This design was run with a modified .lib file in place of the original IHP SG13G2 PDK's. Gate delays, capacitances and power were changed (see the excerpt below), so these are not the results of the original IHP SG13G2. The PDK's .lef, .gds and wire RC files are unchanged.

**src/rtl/add_sub_serial.sv**
```systemverilog
// add_sub_serial: LSB-first bit-serial adder/subtractor with a key-locked result path.
// A wrong key flips result bits and carry-out deterministically; the arithmetic itself is untouched.
module add_sub_serial #(
    parameter int WIDTH = 8,
    parameter int KEY_W = 8,
    parameter logic [KEY_W-1:0] KEY = 8'hA5
) (
    input  logic             clk,
    input  logic             rst,
    input  logic             en,
    input  logic             sub,
    input  logic [WIDTH-1:0] a,
    input  logic [WIDTH-1:0] b,
    input  logic [KEY_W-1:0] key,
    output logic [WIDTH-1:0] out,
    output logic             cout,
    output logic             ovf,
    output logic             busy,
    output logic             done
);
    localparam int CW = $clog2(WIDTH);

    typedef enum logic [1:0] {IDLE, ADD, DONE} state_t;

    state_t           state_q, state_d;
    logic [WIDTH-1:0] a_q, a_d, b_q, b_d, out_q, out_d;
    logic [KEY_W-1:0] kdiff_q, kdiff_d;
    logic [CW-1:0]    count_q, count_d;
    logic             carry_q, carry_d, cout_q, cout_d, ovf_q, ovf_d;
    logic             s, c, last, start;

    always_ff @(posedge clk or posedge rst) begin
        if (rst) state_q <= IDLE;
        else     state_q <= state_d;
    end

    always_comb begin
        state_d = (state_q == IDLE) ? (en ? ADD : IDLE) :
                  (state_q == ADD)  ? (last ? DONE : ADD) : IDLE;
    end

    always_comb begin
        busy = (state_q == ADD);
        done = (state_q == DONE);
    end

    // kdiff rotates each ADD cycle so bit 0 always holds kdiff[count mod KEY_W]
    always_comb begin
        start   = (state_q == IDLE) && en;
        last    = (state_q == ADD) && (count_q == CW'(WIDTH - 1));
        s       = a_q[0] ^ b_q[0] ^ carry_q;
        c       = (a_q[0] & b_q[0]) | (a_q[0] & carry_q) | (b_q[0] & carry_q);
        a_d     = a_q;
        b_d     = b_q;
        out_d   = out_q;
        kdiff_d = kdiff_q;
        count_d = count_q;
        carry_d = carry_q;
        cout_d  = cout_q;
        ovf_d   = ovf_q;
        if (start) begin
            a_d     = a;
            b_d     = sub ? ~b : b;
            carry_d = sub;
            count_d = '0;
            out_d   = '0;
            kdiff_d = key ^ KEY;
        end else if (state_q == ADD) begin
            out_d   = {s ^ kdiff_q[0], out_q[WIDTH-1:1]};
            carry_d = c;
            a_d     = a_q >> 1;
            b_d     = b_q >> 1;
            kdiff_d = (kdiff_q >> 1) | (kdiff_q << (KEY_W - 1));
            count_d = last ? count_q : count_q + 1'b1;
            if (last) begin
                cout_d = c ^ (|kdiff_q);
                ovf_d  = carry_q ^ c;
            end
        end
    end

    always_ff @(posedge clk or posedge rst) begin
        if (rst) begin
            a_q     <= '0;
            b_q     <= '0;
            out_q   <= '0;
            kdiff_q <= '0;
            count_q <= '0;
            carry_q <= 1'b0;
            cout_q  <= 1'b0;
            ovf_q   <= 1'b0;
        end else begin
            a_q     <= a_d;
            b_q     <= b_d;
            out_q   <= out_d;
            kdiff_q <= kdiff_d;
            count_q <= count_d;
            carry_q <= carry_d;
            cout_q  <= cout_d;
            ovf_q   <= ovf_d;
        end
    end

    assign out  = out_q;
    assign cout = cout_q;
    assign ovf  = ovf_q;
endmodule

```
**config.mk**
```make
export PLATFORM = ihp-sg13g2
export DESIGN_NAME = add_sub_serial
export DESIGN_NICKNAME = d
export VERILOG_FILES = /design/src/rtl/add_sub_serial.sv
export SDC_FILE = /design/constraint.sdc
export NUM_CORES = 1
export LEC_CHECK = 0
export BUFFER_PORTS_ARGS = -buffer_cell sg13g2_buf_2
export CAP_MARGIN = 5
export CORE_MARGIN = 20
export CORE_UTILIZATION = 40
export DETAILED_ROUTE_END_ITERATION = 10
export LIB_FILES = /design/modified/sg13g2_stdcell_typ_1p20V_25C.lib
export PLACE_DENSITY = 0.62
export SYNTH_ARGS = -nofsm -noshare
export SYNTH_HDL_FRONTEND = slang
export SYNTH_SLANG_ARGS = --single-unit
```
**constraint.sdc**
```tcl
create_clock -name clk -period 1.6 [get_ports clk]
set_input_delay 0.24 -clock clk [delete_from_list [all_inputs] [get_ports clk]]
set_output_delay 0.24 -clock clk [all_outputs]
set_load 0.03 [all_outputs]
```
**ihp-sg13g2_excerpts/config.mk**
```make
# Some lines of ihp-sg13g2/config.mk
# A value set with ?= is a default, which the design's own settings replace.
export DONT_USE_CELLS += \
sg13g2_lgcp_1 \
sg13g2_sighold \
sg13g2_slgcp_1 \
sg13g2_dfrbp_2
export IO_PLACER_V ?= Metal2
export IO_PLACER_H ?= Metal3
export CORE_MARGIN ?= 17.5
export PLACE_DENSITY ?= 0.65
export MIN_ROUTING_LAYER    ?= Metal2
export MAX_ROUTING_LAYER    ?= Metal5
```
**ihp-sg13g2_excerpts/tech.lef**
```lef
# Some lines of ihp-sg13g2/lef/sg13g2_tech.lef
LAYER Metal2
  TYPE ROUTING ;
  DIRECTION VERTICAL ;
  PITCH 0.48 ;
  WIDTH 0.20 ;
END Metal2
LAYER Metal3
  TYPE ROUTING ;
  DIRECTION HORIZONTAL ;
  PITCH 0.42 ;
  WIDTH 0.20 ;
END Metal3
LAYER Metal4
  TYPE ROUTING ;
  DIRECTION VERTICAL ;
  PITCH 0.48 ;
  WIDTH 0.20 ;
END Metal4
LAYER Metal5
  TYPE ROUTING ;
  DIRECTION HORIZONTAL ;
  PITCH 0.42 ;
  WIDTH 0.20 ;
END Metal5
# Some lines of ihp-sg13g2/lef/sg13g2_stdcell.lef
SITE CoreSite
  CLASS CORE ;
  SIZE 0.48 BY 3.78 ;
END CoreSite
```
**ihp-sg13g2_excerpts/setRC.tcl**
```tcl
# Some lines of ihp-sg13g2/setRC.tcl
# Resistance in kohm and capacitance in pF, per um of wire. Final timing uses extracted values instead.
set_layer_rc -layer Metal2 -resistance 2.53519E-03 -capacitance 1.69121E-04
set_layer_rc -layer Metal3 -resistance 1.54329E-03 -capacitance 1.82832E-04
set_layer_rc -layer Metal4 -resistance 6.31424E-04 -capacitance 1.66454E-04
set_layer_rc -layer Metal5 -resistance 6.84051E-04 -capacitance 8.57431E-05
set_wire_rc -signal -resistance 2.07259E-03 -capacitance 1.73072E-04
set_wire_rc -clock -resistance 2.48603E-03 -capacitance 1.44812E-04
```
**ihp-sg13g2_excerpts/modified/cells.lib**
```liberty
/* Modified .lib (not the original IHP SG13G2 values) */
/* An excerpt, not the whole library; the values are the modified ones that the flow read. Cells:
   for some kinds of gate, the type with the most total area after synthesis (run 1). Some cells of
   the worst setup path after synthesis (run 1) are included. Delay tables are given for some arcs
   of that path, cut to the rows and columns near its slews and loads. Where several tables fit an
   arc's edges, the slowest sets its delay; tables that set no delay on this path are left out.
   Further tables are examples, with their first few index points only. Other cells, attributes and
   tables are omitted. */
/* /design/modified/sg13g2_stdcell_typ_1p20V_25C.lib (modified) */
library (sg13g2_stdcell_typ_1p20V_25C) {
  delay_model : table_lookup;
  capacitive_load_unit (1,pf);
  leakage_power_unit : "1pW";
  time_unit : "1ns";
  voltage_unit : "1V";
  input_threshold_pct_fall : 50;
  input_threshold_pct_rise : 50;
  nom_voltage : 1.2;
  output_threshold_pct_fall : 50;
  output_threshold_pct_rise : 50;
  slew_lower_threshold_pct_fall : 20;
  slew_lower_threshold_pct_rise : 20;
  slew_upper_threshold_pct_fall : 80;
  slew_upper_threshold_pct_rise : 80;
  power_lut_template (POWER_7x7ds1) {
    variable_1 : input_transition_time;
    variable_2 : total_output_net_capacitance;
  }
  lu_table_template (TIMING_DELAY_7x7ds1) {
    variable_1 : input_net_transition;
    variable_2 : total_output_net_capacitance;
  }
  power_lut_template (passive_POWER_7x1ds1) {
    variable_1 : input_transition_time;
  }
  cell (sg13g2_a22oi_1) {
    area : 10.8486;
    cell_leakage_power : 83.319;
    pin (Y) {
      direction : "output";
      function : "!((A1*A2)+(B1*B2))";
      max_capacitance : 0.3;
      timing () {
        related_pin : "A1";
        timing_sense : negative_unate;
        timing_type : combinational;
        when : "(A2 * B1)";
        cell_fall (TIMING_DELAY_7x7ds1) {
          index_1 ("0.174, 0.3294");
          index_2 ("0.001, 0.0234");
          values ( \
            "0.142771, 0.324296", \
            "0.185243, 0.412649" \
          );
        }
      }
      internal_power () {
        related_pin : "B2";
        rise_power (POWER_7x7ds1) {
          index_1 ("0.0186, 0.0966, 0.174");
          index_2 ("0.001, 0.0234");
          values ( \
            "0.00495787, 0.00542603", \
            "0.00445051, 0.0049928", \
            "0.00455092, 0.00495561" \
          );
        }
      }
    }
    pin (A1) {
      direction : "input";
      capacitance : 0.00310361;
    }
    pin (A2) {
      direction : "input";
      capacitance : 0.00309569;
    }
    pin (B1) {
      direction : "input";
      capacitance : 0.00303787;
    }
    pin (B2) {
      direction : "input";
      capacitance : 0.00301539;
    }
  }
  cell (sg13g2_and2_1) {
    area : 9.072;
    cell_leakage_power : 118.345;
    pin (X) {
      direction : "output";
      function : "(A*B)";
      max_capacitance : 0.3;
      timing () {
        related_pin : "A";
        timing_sense : positive_unate;
        timing_type : combinational;
        cell_rise (TIMING_DELAY_7x7ds1) {
          index_1 ("0.0186, 0.0966");
          index_2 ("0.001, 0.0234, 0.039");
          values ( \
            "0.078231, 0.159397, 0.210966", \
            "0.116215, 0.198529, 0.250009" \
          );
        }
      }
    }
    pin (A) {
      direction : "input";
      capacitance : 0.00180522;
    }
    pin (B) {
      direction : "input";
      capacitance : 0.00180065;
    }
  }
  cell (sg13g2_buf_1) {
    area : 7.2576;
    cell_leakage_power : 70.6029;
    pin (X) {
      direction : "output";
      function : "A";
      max_capacitance : 0.3;
      timing () {
        related_pin : "A";
        timing_sense : positive_unate;
        timing_type : combinational;
        cell_rise (TIMING_DELAY_7x7ds1) {
          index_1 ("0.0186, 0.0966");
          index_2 ("0.0234, 0.039, 0.0648");
          values ( \
            "0.113009, 0.155713, 0.226203", \
            "0.146243, 0.189017, 0.259396" \
          );
        }
      }
    }
    pin (A) {
      direction : "input";
      capacitance : 0.00239919;
    }
  }
  cell (sg13g2_dfrbpq_1) {
    area : 48.9888;
    cell_leakage_power : 311.415;
    pin (Q) {
      direction : "output";
      function : "IQ";
      max_capacitance : 0.3;
      timing () {
        related_pin : "CLK";
        timing_sense : non_unate;
        timing_type : rising_edge;
        cell_rise (TIMING_DELAY_7x7ds1) {
          index_1 ("0.0186, 0.0966");
          index_2 ("0.001, 0.0234, 0.039");
          values ( \
            "0.27042, 0.383292, 0.458229", \
            "0.335418, 0.449284, 0.524422" \
          );
        }
      }
    }
    pin (CLK) {
      direction : "input";
      capacitance : 0.00285277;
      internal_power () {
        rise_power (passive_POWER_7x1ds1) {
          index_1 ("0.0186, 0.0966, 0.174");
          values ( \
            "0.0227564, 0.0219606, 0.022015" \
          );
        }
      }
    }
    pin (D) {
      direction : "input";
      capacitance : 0.00146221;
    }
    pin (RESET_B) {
      direction : "input";
      capacitance : 0.00523926;
    }
    ff (IQ,IQN) {
      clear : "RESET_B'";
      clocked_on : "CLK";
      next_state : "D";
    }
  }
  cell (sg13g2_inv_1) {
    area : 5.4432;
    cell_leakage_power : 30.8716;
    pin (Y) {
      direction : "output";
      function : "!(A)";
      max_capacitance : 0.3;
    }
    pin (A) {
      direction : "input";
      capacitance : 0.00212191;
    }
  }
  cell (sg13g2_inv_4) {
    area : 10.8864;
    pin (Y) {
      direction : "output";
      function : "!(A)";
      max_capacitance : 1.2;
      timing () {
        related_pin : "A";
        timing_sense : negative_unate;
        timing_type : combinational;
        cell_rise (TIMING_DELAY_7x7ds1) {
          index_1 ("0.0186, 0.0966");
          index_2 ("0.001, 0.0936");
          values ( \
            "0.0210546, 0.106356", \
            "0.0391432, 0.159798" \
          );
        }
      }
    }
    pin (A) {
      direction : "input";
      capacitance : 0.00830361;
    }
  }
  cell (sg13g2_mux2_1) {
    area : 18.144;
    cell_leakage_power : 108.389;
    pin (X) {
      direction : "output";
      function : "(!S*A0)+(S*A1)";
      max_capacitance : 0.3;
      timing () {
        related_pin : "A0";
        timing_sense : positive_unate;
        timing_type : combinational;
        cell_rise (TIMING_DELAY_7x7ds1) {
          index_1 ("0.0186, 0.0966");
          index_2 ("0.001, 0.0234");
          values ( \
            "0.136862, 0.2592", \
            "0.198384, 0.321299" \
          );
        }
      }
    }
    pin (A0) {
      direction : "input";
      capacitance : 0.00286397;
    }
    pin (A1) {
      direction : "input";
      capacitance : 0.00297115;
    }
    pin (S) {
      direction : "input";
      capacitance : 0.00520182;
    }
  }
  cell (sg13g2_nand2_1) {
    area : 7.2576;
    cell_leakage_power : 41.4353;
    pin (Y) {
      direction : "output";
      function : "!(A*B)";
      max_capacitance : 0.3;
      timing () {
        related_pin : "A";
        timing_sense : negative_unate;
        timing_type : combinational;
        cell_rise (TIMING_DELAY_7x7ds1) {
          index_1 ("0.0186, 0.0966, 0.174");
          index_2 ("0.001, 0.0234");
          values ( \
            "0.0356673, 0.136371", \
            "0.0686178, 0.203335", \
            "0.0850615, 0.256394" \
          );
        }
      }
      internal_power () {
        related_pin : "B";
        rise_power (POWER_7x7ds1) {
          index_1 ("0.0186, 0.0966, 0.174");
          index_2 ("0.001, 0.0234, 0.039");
          values ( \
            "0.0036253, 0.0038995, 0.00385363", \
            "0.00334178, 0.00364651, 0.00365617", \
            "0.003558, 0.0035319, 0.00360087" \
          );
        }
      }
    }
    pin (A) {
      direction : "input";
      capacitance : 0.00285707;
    }
    pin (B) {
      direction : "input";
      capacitance : 0.00294834;
    }
  }
  cell (sg13g2_nand2_2) {
    area : 10.8864;
    pin (Y) {
      direction : "output";
      function : "!(A*B)";
      max_capacitance : 0.6;
      timing () {
        related_pin : "B";
        timing_sense : negative_unate;
        timing_type : combinational;
        cell_fall (TIMING_DELAY_7x7ds1) {
          index_1 ("0.0966, 0.174");
          index_2 ("0.001, 0.0468");
          values ( \
            "0.0900481, 0.26714", \
            "0.11104, 0.316674" \
          );
        }
      }
    }
    pin (A) {
      direction : "input";
      capacitance : 0.0055357;
    }
    pin (B) {
      direction : "input";
      capacitance : 0.005656;
    }
  }
  cell (sg13g2_nor2_1) {
    area : 7.2576;
    cell_leakage_power : 52.2418;
    pin (Y) {
      direction : "output";
      function : "!(A+B)";
      max_capacitance : 0.3;
      timing () {
        related_pin : "A";
        timing_sense : negative_unate;
        timing_type : combinational;
        cell_rise (TIMING_DELAY_7x7ds1) {
          index_1 ("0.0186, 0.0966, 0.174");
          index_2 ("0.001, 0.0234, 0.039");
          values ( \
            "0.050757, 0.20923, 0.317862", \
            "0.0793888, 0.246888, 0.355886", \
            "0.0949463, 0.279747, 0.390135" \
          );
        }
      }
    }
    pin (A) {
      direction : "input";
      capacitance : 0.00301027;
    }
    pin (B) {
      direction : "input";
      capacitance : 0.00288987;
    }
  }
  cell (sg13g2_o21ai_1) {
    area : 9.072;
    cell_leakage_power : 69.652;
    pin (Y) {
      direction : "output";
      function : "!((A1+A2)*B1)";
      max_capacitance : 0.3;
      timing () {
        related_pin : "A1";
        timing_sense : negative_unate;
        timing_type : combinational;
        cell_rise (TIMING_DELAY_7x7ds1) {
          index_1 ("0.0186, 0.0966, 0.174");
          index_2 ("0.001, 0.0234, 0.039");
          values ( \
            "0.0661731, 0.221391, 0.327674", \
            "0.0943948, 0.253472, 0.360035", \
            "0.112745, 0.280927, 0.387881" \
          );
        }
      }
    }
    pin (A1) {
      direction : "input";
      capacitance : 0.00340527;
    }
    pin (A2) {
      direction : "input";
      capacitance : 0.00337401;
    }
    pin (B1) {
      direction : "input";
      capacitance : 0.00324173;
    }
  }
  cell (sg13g2_xor2_1) {
    area : 14.5152;
    cell_leakage_power : 146.005;
    pin (X) {
      direction : "output";
      function : "(A^B)";
      max_capacitance : 0.3;
      timing () {
        related_pin : "A";
        timing_sense : non_unate;
        timing_type : combinational;
        cell_rise (TIMING_DELAY_7x7ds1) {
          index_1 ("0.0186, 0.0966, 0.174");
          index_2 ("0.001, 0.0234");
          values ( \
            "0.09866, 0.320321", \
            "0.146731, 0.375929", \
            "0.176148, 0.422738" \
          );
        }
      }
    }
    pin (A) {
      direction : "input";
      capacitance : 0.00459622;
    }
    pin (B) {
      direction : "input";
      capacitance : 0.00410849;
    }
  }
}
```
(results with the modified .lib)
Word-level counts from Yosys, hierarchy flattened
Index checks and enable logic that the tools add are counted.
- register bits after elaboration: 40
- logic and storage cells: 53
- output and inout bits: 12
- reductions and logical operators: 7
- add/subtract/negate cells: 1
- bitwise logic cells: 14
- eq/ne operators: 4
- muxes and demuxes: 18
- operators by type and width (kind ; number):
    $mux W8 ; 9
    $mux W3 ; 3
    $not A8 Y8 ; 1
    $or A7 B8 Y8 ; 1
    $reduce_or A8 Y1 ; 1
    $mux W2 ; 3
    $xor A1 B1 Y1 ; 5
    $not A4 Y4 ; 1
    $add A3 B1 Y3 const B ; 1
    $and A1 B1 Y1 ; 3
    $eq A3 B3 Y1 const B ; 1
    $mux W1 ; 3
    $reduce_and A3 Y1 ; 1
    $eq A2 B1 Y1 const B ; 1
    $eq A2 B2 Y1 const B ; 1
    $logic_and A1 B1 Y1 ; 2
    $logic_not A2 Y1 ; 1
    $ne A2 B1 Y1 const B ; 1
    $or A1 B1 Y1 ; 2
    $reduce_and A2 Y1 ; 1
    $reduce_bool A2 Y1 ; 1
    $not A1 Y1 ; 1

Depth between registers and ports, before layout
Gate-level depths: netlist (run 1).
- depth in word-level cells: 5
- gate-level depth with buffers: 7
- mapped depth without buffers: 6

Least setup slack after synthesis (run 1)
Ideal clock, no wire load.
- kind: register to register
- from: register state_q[0]
- to: register carry_q
- cell stages (with the launch flop): 6
- arrival time: 1017 ps
- path buffers: 1
- clock period less this slack: 1238 ps
- path slack: 362 ps
- required time: 1378 ps
- setup time: 222 ps
- path through: dfrbpq_1 > nand2_2 > inv_4 > buf_1 > a22oi_1 > nand2_1
- RTL lines (element ; RTL line ; text):
    start, declared ; 25 ; state_t state_q, state_d;
    start signal, assigned ; 34 ; else state_q <= state_d;
    $eq A2 B1 Y1 ; -- ;
    net busy ; 18 ; output logic busy,
    $reduce_bool A2 Y1 (no line) ; -- ;
    end signal, assigned ; 98 ; carry_q <= carry_d;
    end, declared ; 29 ; logic carry_q, carry_d, cout_q, cout_d, ovf_q, ovf_d;
The timed path passes the listed nets, and every way through them passes these cells.
A chain may end at the register's enable or synchronous reset.

Final worst setup path (run 1)
- from: register state_q[0]
- to: register a_q[5]
- cells in the longest elaborated chain, start to end: 3
- ends and longest elaborated chain (element ; RTL line ; text):
    $logic_not A2 Y1 ; 49 ; start = (state_q == IDLE) && en;
    $logic_and A1 B1 Y1 ; 49 ;
    $mux W8 or $reduce_bool A2 Y1 (tied branches) ; -- ;
    end signal, assigned ; 84 ; a_q <= '0;
    end signal, assigned ; 93 ; a_q <= a_d;
    end, declared ; 26 ; logic [WIDTH-1:0] a_q, a_d, b_q, b_d, out_q, out_d;
Several ways; a longest one is shown, not always the timed one.

Cells and area after synthesis (run 1), for the excerpt's cell types
- cells by type (cell type ; number ; area of all instances (sq um)):
    dfrbpq_1 ; 40 ; 1959.6
    nand2_1 ; 44 ; 319.3
    a22oi_1 ; 19 ; 206.1
    o21ai_1 ; 18 ; 163.3
    xor2_1 ; 8 ; 116.1
    inv_1 ; 12 ; 65.3
    buf_1 ; 7 ; 50.8
    nor2_1 ; 6 ; 43.5
    nand2_2 ; 3 ; 32.7
    and2_1 ; 2 ; 18.1
    mux2_1 ; 1 ; 18.1
    inv_4 ; 1 ; 10.9
    types not in the excerpt (11) ; 35 ; 391.9
    all cells ; 196 ; 3395.8

Cell delays on the worst setup path before layout (run 1)
Ideal clock, no wire load.
- kind: register to register
- clock arrival at the launching flip-flop: 0.0000 ns
- arc by arc (cell type ; arc ; edges ; input transition (ns) ; fanout ; load (pF) ; cell delay (ns)):
    dfrbpq_1 ; CLK -> Q ; rise -> rise ; 0.0000 ; 4 ; 0.0153 ; 0.3269
    nand2_2 ; B -> Y ; rise -> fall ; 0.1248 ; 2 ; 0.0109 ; 0.1381
    inv_4 ; A -> Y ; fall -> rise ; 0.0867 ; 10 ; 0.0282 ; 0.0710
    buf_1 ; A -> X ; rise -> rise ; 0.0594 ; 10 ; 0.0587 ; 0.2268
    a22oi_1 ; A1 -> Y ; rise -> fall ; 0.2412 ; 1 ; 0.0028 ; 0.1774
    nand2_1 ; A -> Y ; fall -> rise ; 0.1201 ; 1 ; 0.0014 ; 0.0766
- arrival time: 1.0169 ns
- required time: 1.3784 ns
- path slack: 0.3615 ns

(results with the modified .lib)
==> flow_metrics.py, run 1 <==
metrics = {
    "run_status": {
        "status": "finished clean",
    },
    "pwr": {
        "powerDensity_nw_per_um2": 1490,
        "max-vdd-ir-drop_mv": 6.85,
        "leakage_uw": 0.140,
        "totalPowerFinal_uw": 5900,
    },
    "global_route": {
        "grt_usage_pct": 5.10,
        "grt_start_max_net_pins": 9,
        "grt.metal2_usage_pct": 12.2,
        "grtUsagemetal4_pct": 0,
        "busiest_layer": "Metal2",
        "globalRouteOverflowTotal": 0,
        "grt_pass1_wl_um": 9640,
        "use_metal3_pct": 8.62,
        "antenna_found_initial": 0,
        "grt_pass1_vias": 1546,
    },
    "clocking": {
        "ctsResizeCount": 0,
        "cts_buffer_depth": 2,
        "clock-sinks": 40,
        "path_clk_slew_ns": 0.04,
        "numCtsBuffers": 9,
        "htree_levels": 3,
        "clock_latency_ns": 0.22,
        "postCtsHoldBufs": 0,
        "cts_tree": "built",
        "cts_setup_buffers": 0,
        "root_buffer": "buf_4",
    },
    "hold_path": {
        "hold_path_class": "primary input to flop",
        "worstHoldStart": "a[7]",
        "min_to": "a_q[7]",
        "holdPathStages": 3,
    },
    "worst_setup_path": {
        "arrival_ns": 1.45,
        "worstSetupStartpoint": "state_q[0]",
        "start_kind": "flop",
        "rrSetupSlack_ns": 0.15,
        "r2r_end": "a_q[5]",
        "cp_max_fo": 8,
        "rr_startpoint": "state_q[0]",
        "cp_data_required_time_ns": 1.60,
        "worstSetupPathType": "flop to flop",
        "critPathCaptureType": "flop",
        "rr_worst_depth": 5,
    },
    "synthesis": {
        "postSynthAreaPerCell_um2": 17.3,
        "muxShareOfSynthArea_pct": 0.534,
        "synth_xor_area_share_pct": 5.13,
        "synth_seq_area_share_pct": 57.7,
        "synth.net_count": 224,
        "yosys.area_share.simple_pct": 17.0,
        "ys_ff_latch": 40,
        "yosys_warnings": 1,
        "synth_comb_area_leader": "simple AND/OR/NAND/NOR gates",
        "synth_compound_area_share_pct": 13.9,
        "syn-cell-area_um2": 3400,
        "synth_cells": 196,
        "synth_cell_type_count": 23,
        "synth_top_flop_cell": "dfrbpq_1",
    },
    "finish": {
        "layout.nets": 285,
        "stdcell_count": 255,
        "syn2layout_area_growth_pct": 16.6,
        "antenna_cells": 0,
        "fin_area_um2": 3960,
        "fillCellCount": 479,
        "final_layout_size_suffix_gt1_share_pct": 23.9,
    },
    "floorplan": {
        "core-area_um2": 7970,
        "start_util_pct": 42.6,
        "dieWidth_um": 132,
        "taps": 0,
        "die_area_um2": 17500,
        "placementRows": 23,
        "die_h_um": 132,
        "pin_count": 40,
    },
    "sta": {
        "drv_fanout": 0,
        "fmax_mhz": 690,
        "fin_tns_setup_ns": 0,
        "hold_viol": 0,
        "tightest_slew_ns": 0.385,
        "period_needed_ns": 1.45,
        "rsz0062_at_grt": "false",
        "fin_crit_sh_pct": 90.6,
        "worst_slack_ns": 0.151,
        "finalSetupViolCount": 0,
        "slew-limit-headroom_pct": 84.6,
        "skew_ns": 0.00498,
        "final_max_slew_viol_count": 0,
    },
    "detailed_routing": {
        "drtPass1Iterations": 4,
        "vias": 1469,
        "drc": 0,
        "finalWirelength_um": 6080,
        "avgViaCountPerCell": 5.76,
        "ant_nets": 0,
        "first_iter_violations": 86,
        "wl_per_cell_um": 23.8,
    },
    "placement": {
        "io_buffers": 39,
        "place_ws_ns": 0.202,
        "hpwlAfterDp_um": 4680,
        "place_area_um2": 3830,
        "place_inst": 246,
        "place_congestion": 0.508,
    },
    "run": {
        "drv_cap": 0,
    },
}
## layout by cell type, fill, tap and decap left out
cell type / count
nand3_1: 11
a21oi_1: 4
and3_1: 1
xnor2_1: 4
nor2_1: 6
a221oi_1: 1
inv_2: 2
o21ai_1: 18
a22oi_1: 19
nand2_2: 3
nand2_1: 44
buf_4: 10
nor4_2: 2
a21o_1: 4
mux2_1: 1
dfrbpq_1: 40
buf_2: 43
and2_1: 2
buf_1: 19
nor3_1: 1
inv_4: 1
xor2_1: 8
inv_1: 11
## flip-flops by register name, summed over array words and instances, names as in the netlist
register / cells
a_q: 8
b_q: 8
carry_q: 1
count_q: 3
cout: 1
kdiff_q: 8
out: 8
ovf: 1
state_q: 2
## logic make-up (layout without fill, tap and decap cells)
family,after synthesis,in the layout
AOI/OAI and AO/OA,46,46
DFF,40,40
and+or+nand+nor,70,70
xor gates and xnor gates,12,12
muxes,1,1
buffers and inverters,27,86
## cell type report
class                           instances  area (um^2)  area share (%)
Clock buffer                            9          131            3.30
Inverter                               14         85.3            2.15
Multi-Input combinational cell        129         1240            31.4
Sequential cell                        40         1960            49.5
Timing Repair Buffer                   63          543            13.7
## where the power goes
group	internal [uW]	switching [uW]
clock	222	220
combinational	630	613
sequential	4030	187
total	4880	1020
## synthesized netlist by cell type, drive strengths merged, types with 4 or more instances
library cell,n,share of area [%]
o21ai,18,4.8
buf,13,3.3
nor2,6,1.3
dfrbpq,40,58
a21oi,4,1.1
xor2,8,3.4
xnor2,4,1.7
a21o,4,1.5
nand3,11,2.9
nand2,47,10
a22oi,19,6.1
inv,14,2.5
## per-stage QoR
stage	hold slack, ns	utilization (%)
2_1_floorplan	0.385	-
3_3_place_gp	0.457	48.1
3_5_place_dp	0.461	48.1
4_1_cts	0.209	49.7
5_1_grt	0.223	49.7
6_report	0.222	49.7
## metal layers
metal | vias up | part of all wire, % | wire length, um
Metal5 | - | 0 | 0
Metal4 | 0 | 1.8 | 108
Metal3 | 22 | 48 | 2910
Metal2 | 635 | 50 | 3060
Metal1 | 812 | - | -
## worst max-delay path, cell delays in order (launching register included)
cell and delay, ns:
dfrbpq_1 0.36, nor2_1 0.19, and2_1 0.26, buf_1 0.20
a22oi_1 0.14, nand2_1 0.09
## how the worst max path moves through the flow
stage / endpoint / slack, ns / depth (start not counted)
floorplan: carry_q / 0.36 / 5
global placement: a_q[3] / 0.25 / 5
detailed placement: b_q[6] / 0.20 / 5
CTS: a_q[6] / 0.16 / 5
global route: a_q[5] / 0.04 / 5
finish: a_q[5] / 0.15 / 5
Note: power is estimated with default switching activity, not from simulation.
==> run 2: changes to the inputs <==
==> constraint.sdc (replaced) <==
create_clock -name clk -period 1.6 [get_ports clk]
set_input_delay 0.08 -clock clk [delete_from_list [all_inputs] [get_ports clk]]
set_output_delay 0.08 -clock clk [all_outputs]
set_load 0.03 [all_outputs]
(results with the modified .lib)
==> flow_metrics.py, run 2 (synthesized netlist as in run 1, its figures left out) <==
metrics = {
    "run_status": {
        "status": "finished clean",
    },
    "global_route": {
        "busiest_layer": "Metal2",
        "grtUsagemetal4_pct": 0,
        "grt_pass1_vias": 1580,
        "grt_pass1_wl_um": 9920,
        "grt_start_max_net_pins": 9,
        "globalRouteOverflowTotal": 0,
        "use_metal3_pct": 8.84,
        "antenna_found_initial": 0,
        "grt_usage_pct": 5.31,
        "grt.metal2_usage_pct": 12.9,
    },
    "clocking": {
        "ctsResizeCount": 0,
        "path_clk_slew_ns": 0.04,
        "numCtsBuffers": 9,
        "clock-sinks": 40,
        "clock_latency_ns": 0.23,
        "htree_levels": 3,
        "root_buffer": "buf_4",
        "cts_tree": "built",
        "cts_buffer_depth": 2,
        "postCtsHoldBufs": 0,
        "cts_setup_buffers": 0,
    },
    "floorplan": {
        "dieWidth_um": 132,
        "start_util_pct": 42.6,
        "taps": 0,
        "placementRows": 23,
        "die_area_um2": 17500,
        "die_h_um": 132,
        "core-area_um2": 7970,
        "pin_count": 40,
    },
    "pwr": {
        "max-vdd-ir-drop_mv": 10.8,
        "leakage_uw": 0.138,
        "powerDensity_nw_per_um2": 1500,
    },
    "worst_setup_path": {
        "rr_startpoint": "state_q[0]",
        "cp_data_required_time_ns": 1.61,
        "r2r_end": "a_q[6]",
        "crit_end": "a_q[6]",
        "start_kind": "flop",
        "worstSetupPathType": "flop to flop",
        "critPathCaptureType": "flop",
        "crit_slowest_cell": "dfrbpq_1",
        "cp_slowest_stage_delay_ns": 0.36,
        "rr_worst_depth": 5,
        "path_cells": "nor2_1, and2_1, buf_1, a22oi_1, nand2_1",
        "arrival_ns": 1.47,
        "cp_max_fo": 8,
        "rrSetupSlack_ns": 0.14,
        "worstSetupStartpoint": "state_q[0]",
    },
    "sta": {
        "rsz0062_at_grt": "false",
        "slew-limit-headroom_pct": 86.1,
        "period_needed_ns": 1.46,
        "hold_ws_ns": 0.0654,
        "tightest_slew_ns": 0.350,
        "fin_crit_sh_pct": 91.1,
        "finalSetupViolCount": 0,
        "drv_fanout": 0,
        "skew_ns": 0.00146,
        "final_max_slew_viol_count": 0,
        "fmax_mhz": 686,
        "hold_viol": 0,
        "fin_tns_setup_ns": 0,
    },
    "finish": {
        "layout_commonest_cell": "nand2_1",
        "antenna_cells": 0,
        "syn2layout_area_growth_pct": 16.1,
        "layout.nets": 284,
        "fillCellCount": 496,
        "layout_common_cells": "nand2_1, dfrbpq_1, buf_2",
        "final_layout_size_suffix_gt1_share_pct": 22.0,
    },
    "detailed_routing": {
        "avgViaCountPerCell": 5.85,
        "first_iter_violations": 44,
        "ant_nets": 0,
        "finalWirelength_um": 6280,
        "wl_per_cell_um": 24.7,
        "drc": 0,
        "drtPass1Iterations": 4,
        "vias": 1487,
    },
    "placement": {
        "hpwlAfterDp_um": 4910,
        "io_buffers": 39,
        "place_congestion": 0.501,
    },
    "run": {
        "drv_cap": 0,
    },
    "hold_path": {
        "hold_path_class": "primary input to flop",
    },
}
run 2: cell types whose count changed in the layout (fill, tap and decap cells not counted):
cell   delta
buf_2     -4
inv_2     -1
buf_1     +3
inv_1     +1
run 2: per-layer routing:
layer	up-vias	share of wire, %	wire length (um)
Metal1	809	-	-
Metal2	670	53	3360
Metal3	8	46	2910
Metal4	0	0.25	16
Metal5	-	0	0
run 2: how the worst min path moves through the flow:
stage	from	endpoint	slack [ns]	depth (start not counted)
global placement	a[7]	a_q[7]	0.30	3
CTS	a[7]	a_q[7]	0.06	3
global route	a[7]	a_q[7]	0.08	3
floorplan	en	count_q[1]	0.22	1
finish	a[7]	a_q[7]	0.07	3
detailed placement	a[7]	a_q[7]	0.31	3
run 2: stage by stage:
stage / total power [uW] / cells / util, % / setup slack (ns) / area [um^2]
detailed placement: 5500 / 245 / 47.8 / 0.182 / 3810
floorplan: 5160 / 196 / - / 0.126 / 3400
global route: 6120 / 254 / 49.5 / 0.0561 / 3940
CTS: 5930 / 254 / 49.5 / 0.154 / 3940
finish: 5910 / 254 / 49.5 / 0.143 / 3940
global placement: 5490 / 245 / 47.8 / 0.219 / 3810
run 2: layout make-up:
| class | instances | area, um^2 | area share [%] |
|---|---|---|---|
| clock buffer | 9 | 131 | 3.31 |
| inverter | 14 | 83.5 | 2.12 |
| multi-input combinational | 129 | 1240 | 31.5 |
| sequential | 40 | 1960 | 49.7 |
| timing repair buffer | 62 | 528 | 13.4 |
run 2: worst max-delay path, delay by kind of cell, from the launching register on:
family                 cells  cell delay, ns
buffers and inverters      1            0.18
flip-flops                 1            0.36
AND/OR/NAND/NOR            3            0.54
AO/OA/AOI/OAI              1            0.15
run 2: report_power, final:
part | total (uW) | switching, uW | internal [uW]
clock | 451 | 228 | 223
combinational | 1240 | 622 | 621
sequential | 4220 | 188 | 4030
==> run 3: changes to the inputs <==
--- a/config.mk
+++ b/config.mk
@@ -7,11 +7,13 @@
 export LEC_CHECK = 0
 export BUFFER_PORTS_ARGS = -buffer_cell sg13g2_buf_2
 export CAP_MARGIN = 5
+export CELL_PAD_IN_SITES_DETAIL_PLACEMENT = 0
+export CELL_PAD_IN_SITES_GLOBAL_PLACEMENT = 1
 export CORE_MARGIN = 20
-export CORE_UTILIZATION = 40
+export CORE_UTILIZATION = 39
 export DETAILED_ROUTE_END_ITERATION = 10
 export LIB_FILES = /design/modified/sg13g2_stdcell_typ_1p20V_25C.lib
-export PLACE_DENSITY = 0.62
+export PLACE_DENSITY = 0.74
 export SYNTH_ARGS = -nofsm -noshare
 export SYNTH_HDL_FRONTEND = slang
 export SYNTH_SLANG_ARGS = --single-unit
(results with the modified .lib)
==> flow_metrics.py, run 3 (synthesized netlist as in run 1, its figures left out) <==
metrics = {
    "sta": {
        "fin_tns_setup_ns": 0,
        "skew_ns": 0.00357,
        "drv_fanout": 0,
        "fmax_mhz": 700,
        "period_needed_ns": 1.43,
        "tightest_slew_ns": 0.350,
        "slew-limit-headroom_pct": 86.0,
        "rsz0062_at_grt": "false",
        "hold_viol": 0,
        "fin_crit_sh_pct": 89.2,
        "final_max_slew_viol_count": 0,
        "finalSetupViolCount": 0,
    },
    "clocking": {
        "path_clk_slew_ns": 0.04,
        "ctsResizeCount": 0,
        "cts_buffer_depth": 2,
        "clock-sinks": 40,
        "postCtsHoldBufs": 0,
        "cts_tree": "built",
        "cts_setup_buffers": 0,
        "clock_latency_ns": 0.22,
        "root_buffer": "buf_4",
        "htree_levels": 3,
        "numCtsBuffers": 9,
    },
    "detailed_routing": {
        "ant_nets": 0,
        "finalWirelength_um": 6140,
        "vias": 1436,
        "wl_per_cell_um": 24.0,
        "first_iter_violations": 34,
        "drtPass1Iterations": 4,
        "wl_metal3_um": 2820,
        "metal2_length_um": 3290,
        "wl_metal4_um": 29,
        "drc": 0,
        "avgViaCountPerCell": 5.61,
    },
    "pwr": {
        "leakage_uw": 0.143,
        "powerDensity_nw_per_um2": 1490,
        "max-vdd-ir-drop_mv": 38.8,
    },
    "floorplan": {
        "dieWidth_um": 133,
        "start_util_pct": 42.0,
        "taps": 0,
        "die_area_um2": 17800,
        "die_h_um": 133,
        "pin_count": 40,
        "core-area_um2": 8100,
        "placementRows": 23,
    },
    "worst_setup_path": {
        "cp_max_fo": 8,
        "arrival_ns": 1.35,
        "critPathCaptureType": "output port",
        "cp_data_required_time_ns": 1.52,
        "worstSetupPathType": "flop to output port",
        "start_kind": "flop",
    },
    "global_route": {
        "antenna_found_initial": 0,
        "grt_pass1_vias": 1547,
        "globalRouteOverflowTotal": 0,
        "grt_pass1_wl_um": 9490,
        "grt_start_max_net_pins": 9,
        "grt_usage_pct": 4.99,
    },
    "finish": {
        "layout_common_cells": "nand2_1, buf_2, dfrbpq_1",
        "layout_commonest_cell": "nand2_1",
        "antenna_cells": 0,
        "stdcell_count": 256,
        "syn2layout_area_growth_pct": 16.5,
        "layout.nets": 286,
        "final_layout_size_suffix_gt1_share_pct": 22.3,
    },
    "run_status": {
        "status": "finished clean",
    },
    "placement": {
        "hpwlAfterDp_um": 4790,
        "place_inst": 246,
        "io_buffers": 39,
        "place_congestion": 0.488,
    },
    "hold_path": {
        "hold_path_class": "primary input to flop",
    },
    "run": {
        "drv_cap": 0,
    },
}
[run 3: critical path: stages (launching register included)]
cell and delay, ns:
dfrbpq_1 0.38, nand2_2 0.17, inv_4 0.08, buf_1 0.16, buf_1 0.19, buf_2 0.15
[run 3: power breakdown]
part,switching (uW),total (uW),internal (uW)
logic,628,1250,624
registers,180,4210,4030
clock network,215,438,222
[run 3: routing by layer]
metal   part of all wire [%]  track usage, %
Metal5                     0               0
Metal4                  0.47               0
Metal3                    46            8.15
Metal2                    54            12.3
[run 3: stage by stage]
stage          util (%)  hold WS, ns  power [uW]  area (um^2)  worst slack (ns)
5_1_grt            48.9       0.0544        6110         3960            0.0335
6_report           48.9       0.0648        5900         3960             0.172
2_1_floorplan         -        0.225        5160         3400             0.126
4_1_cts            48.8       0.0572        5930         3950            0.0950
3_3_place_gp       47.2        0.304        5490         3820             0.198
3_5_place_dp       47.2        0.306        5500         3820             0.138
[run 3: path summary, 6_finish.rpt]
check / start / end / slack, ns / depth (start not counted)
setup / recovery: state_q[0] / busy / 0.17 / 5
hold / removal: a[7] / a_q[7] / 0.06 / 3
setup reg to reg: state_q[0] / b_q[0] / 0.17 / 5
hold reg to reg: out[1] / out[0] / 0.48 / 2
max in group asynchronous: rst / a_q[2] / 0.95 / 3
min in group asynchronous: rst / out[2] / 0.35 / 2
[run 3: cell type report]
| cell class | count | area [um^2] |
|---|---|---|
| fill | 483 | 4140 |
| sequential | 40 | 1960 |
| multi-input combinational | 129 | 1240 |
| timing repair buffer | 64 | 539 |
| clock buffer | 9 | 131 |
| inverter | 14 | 83.5 |
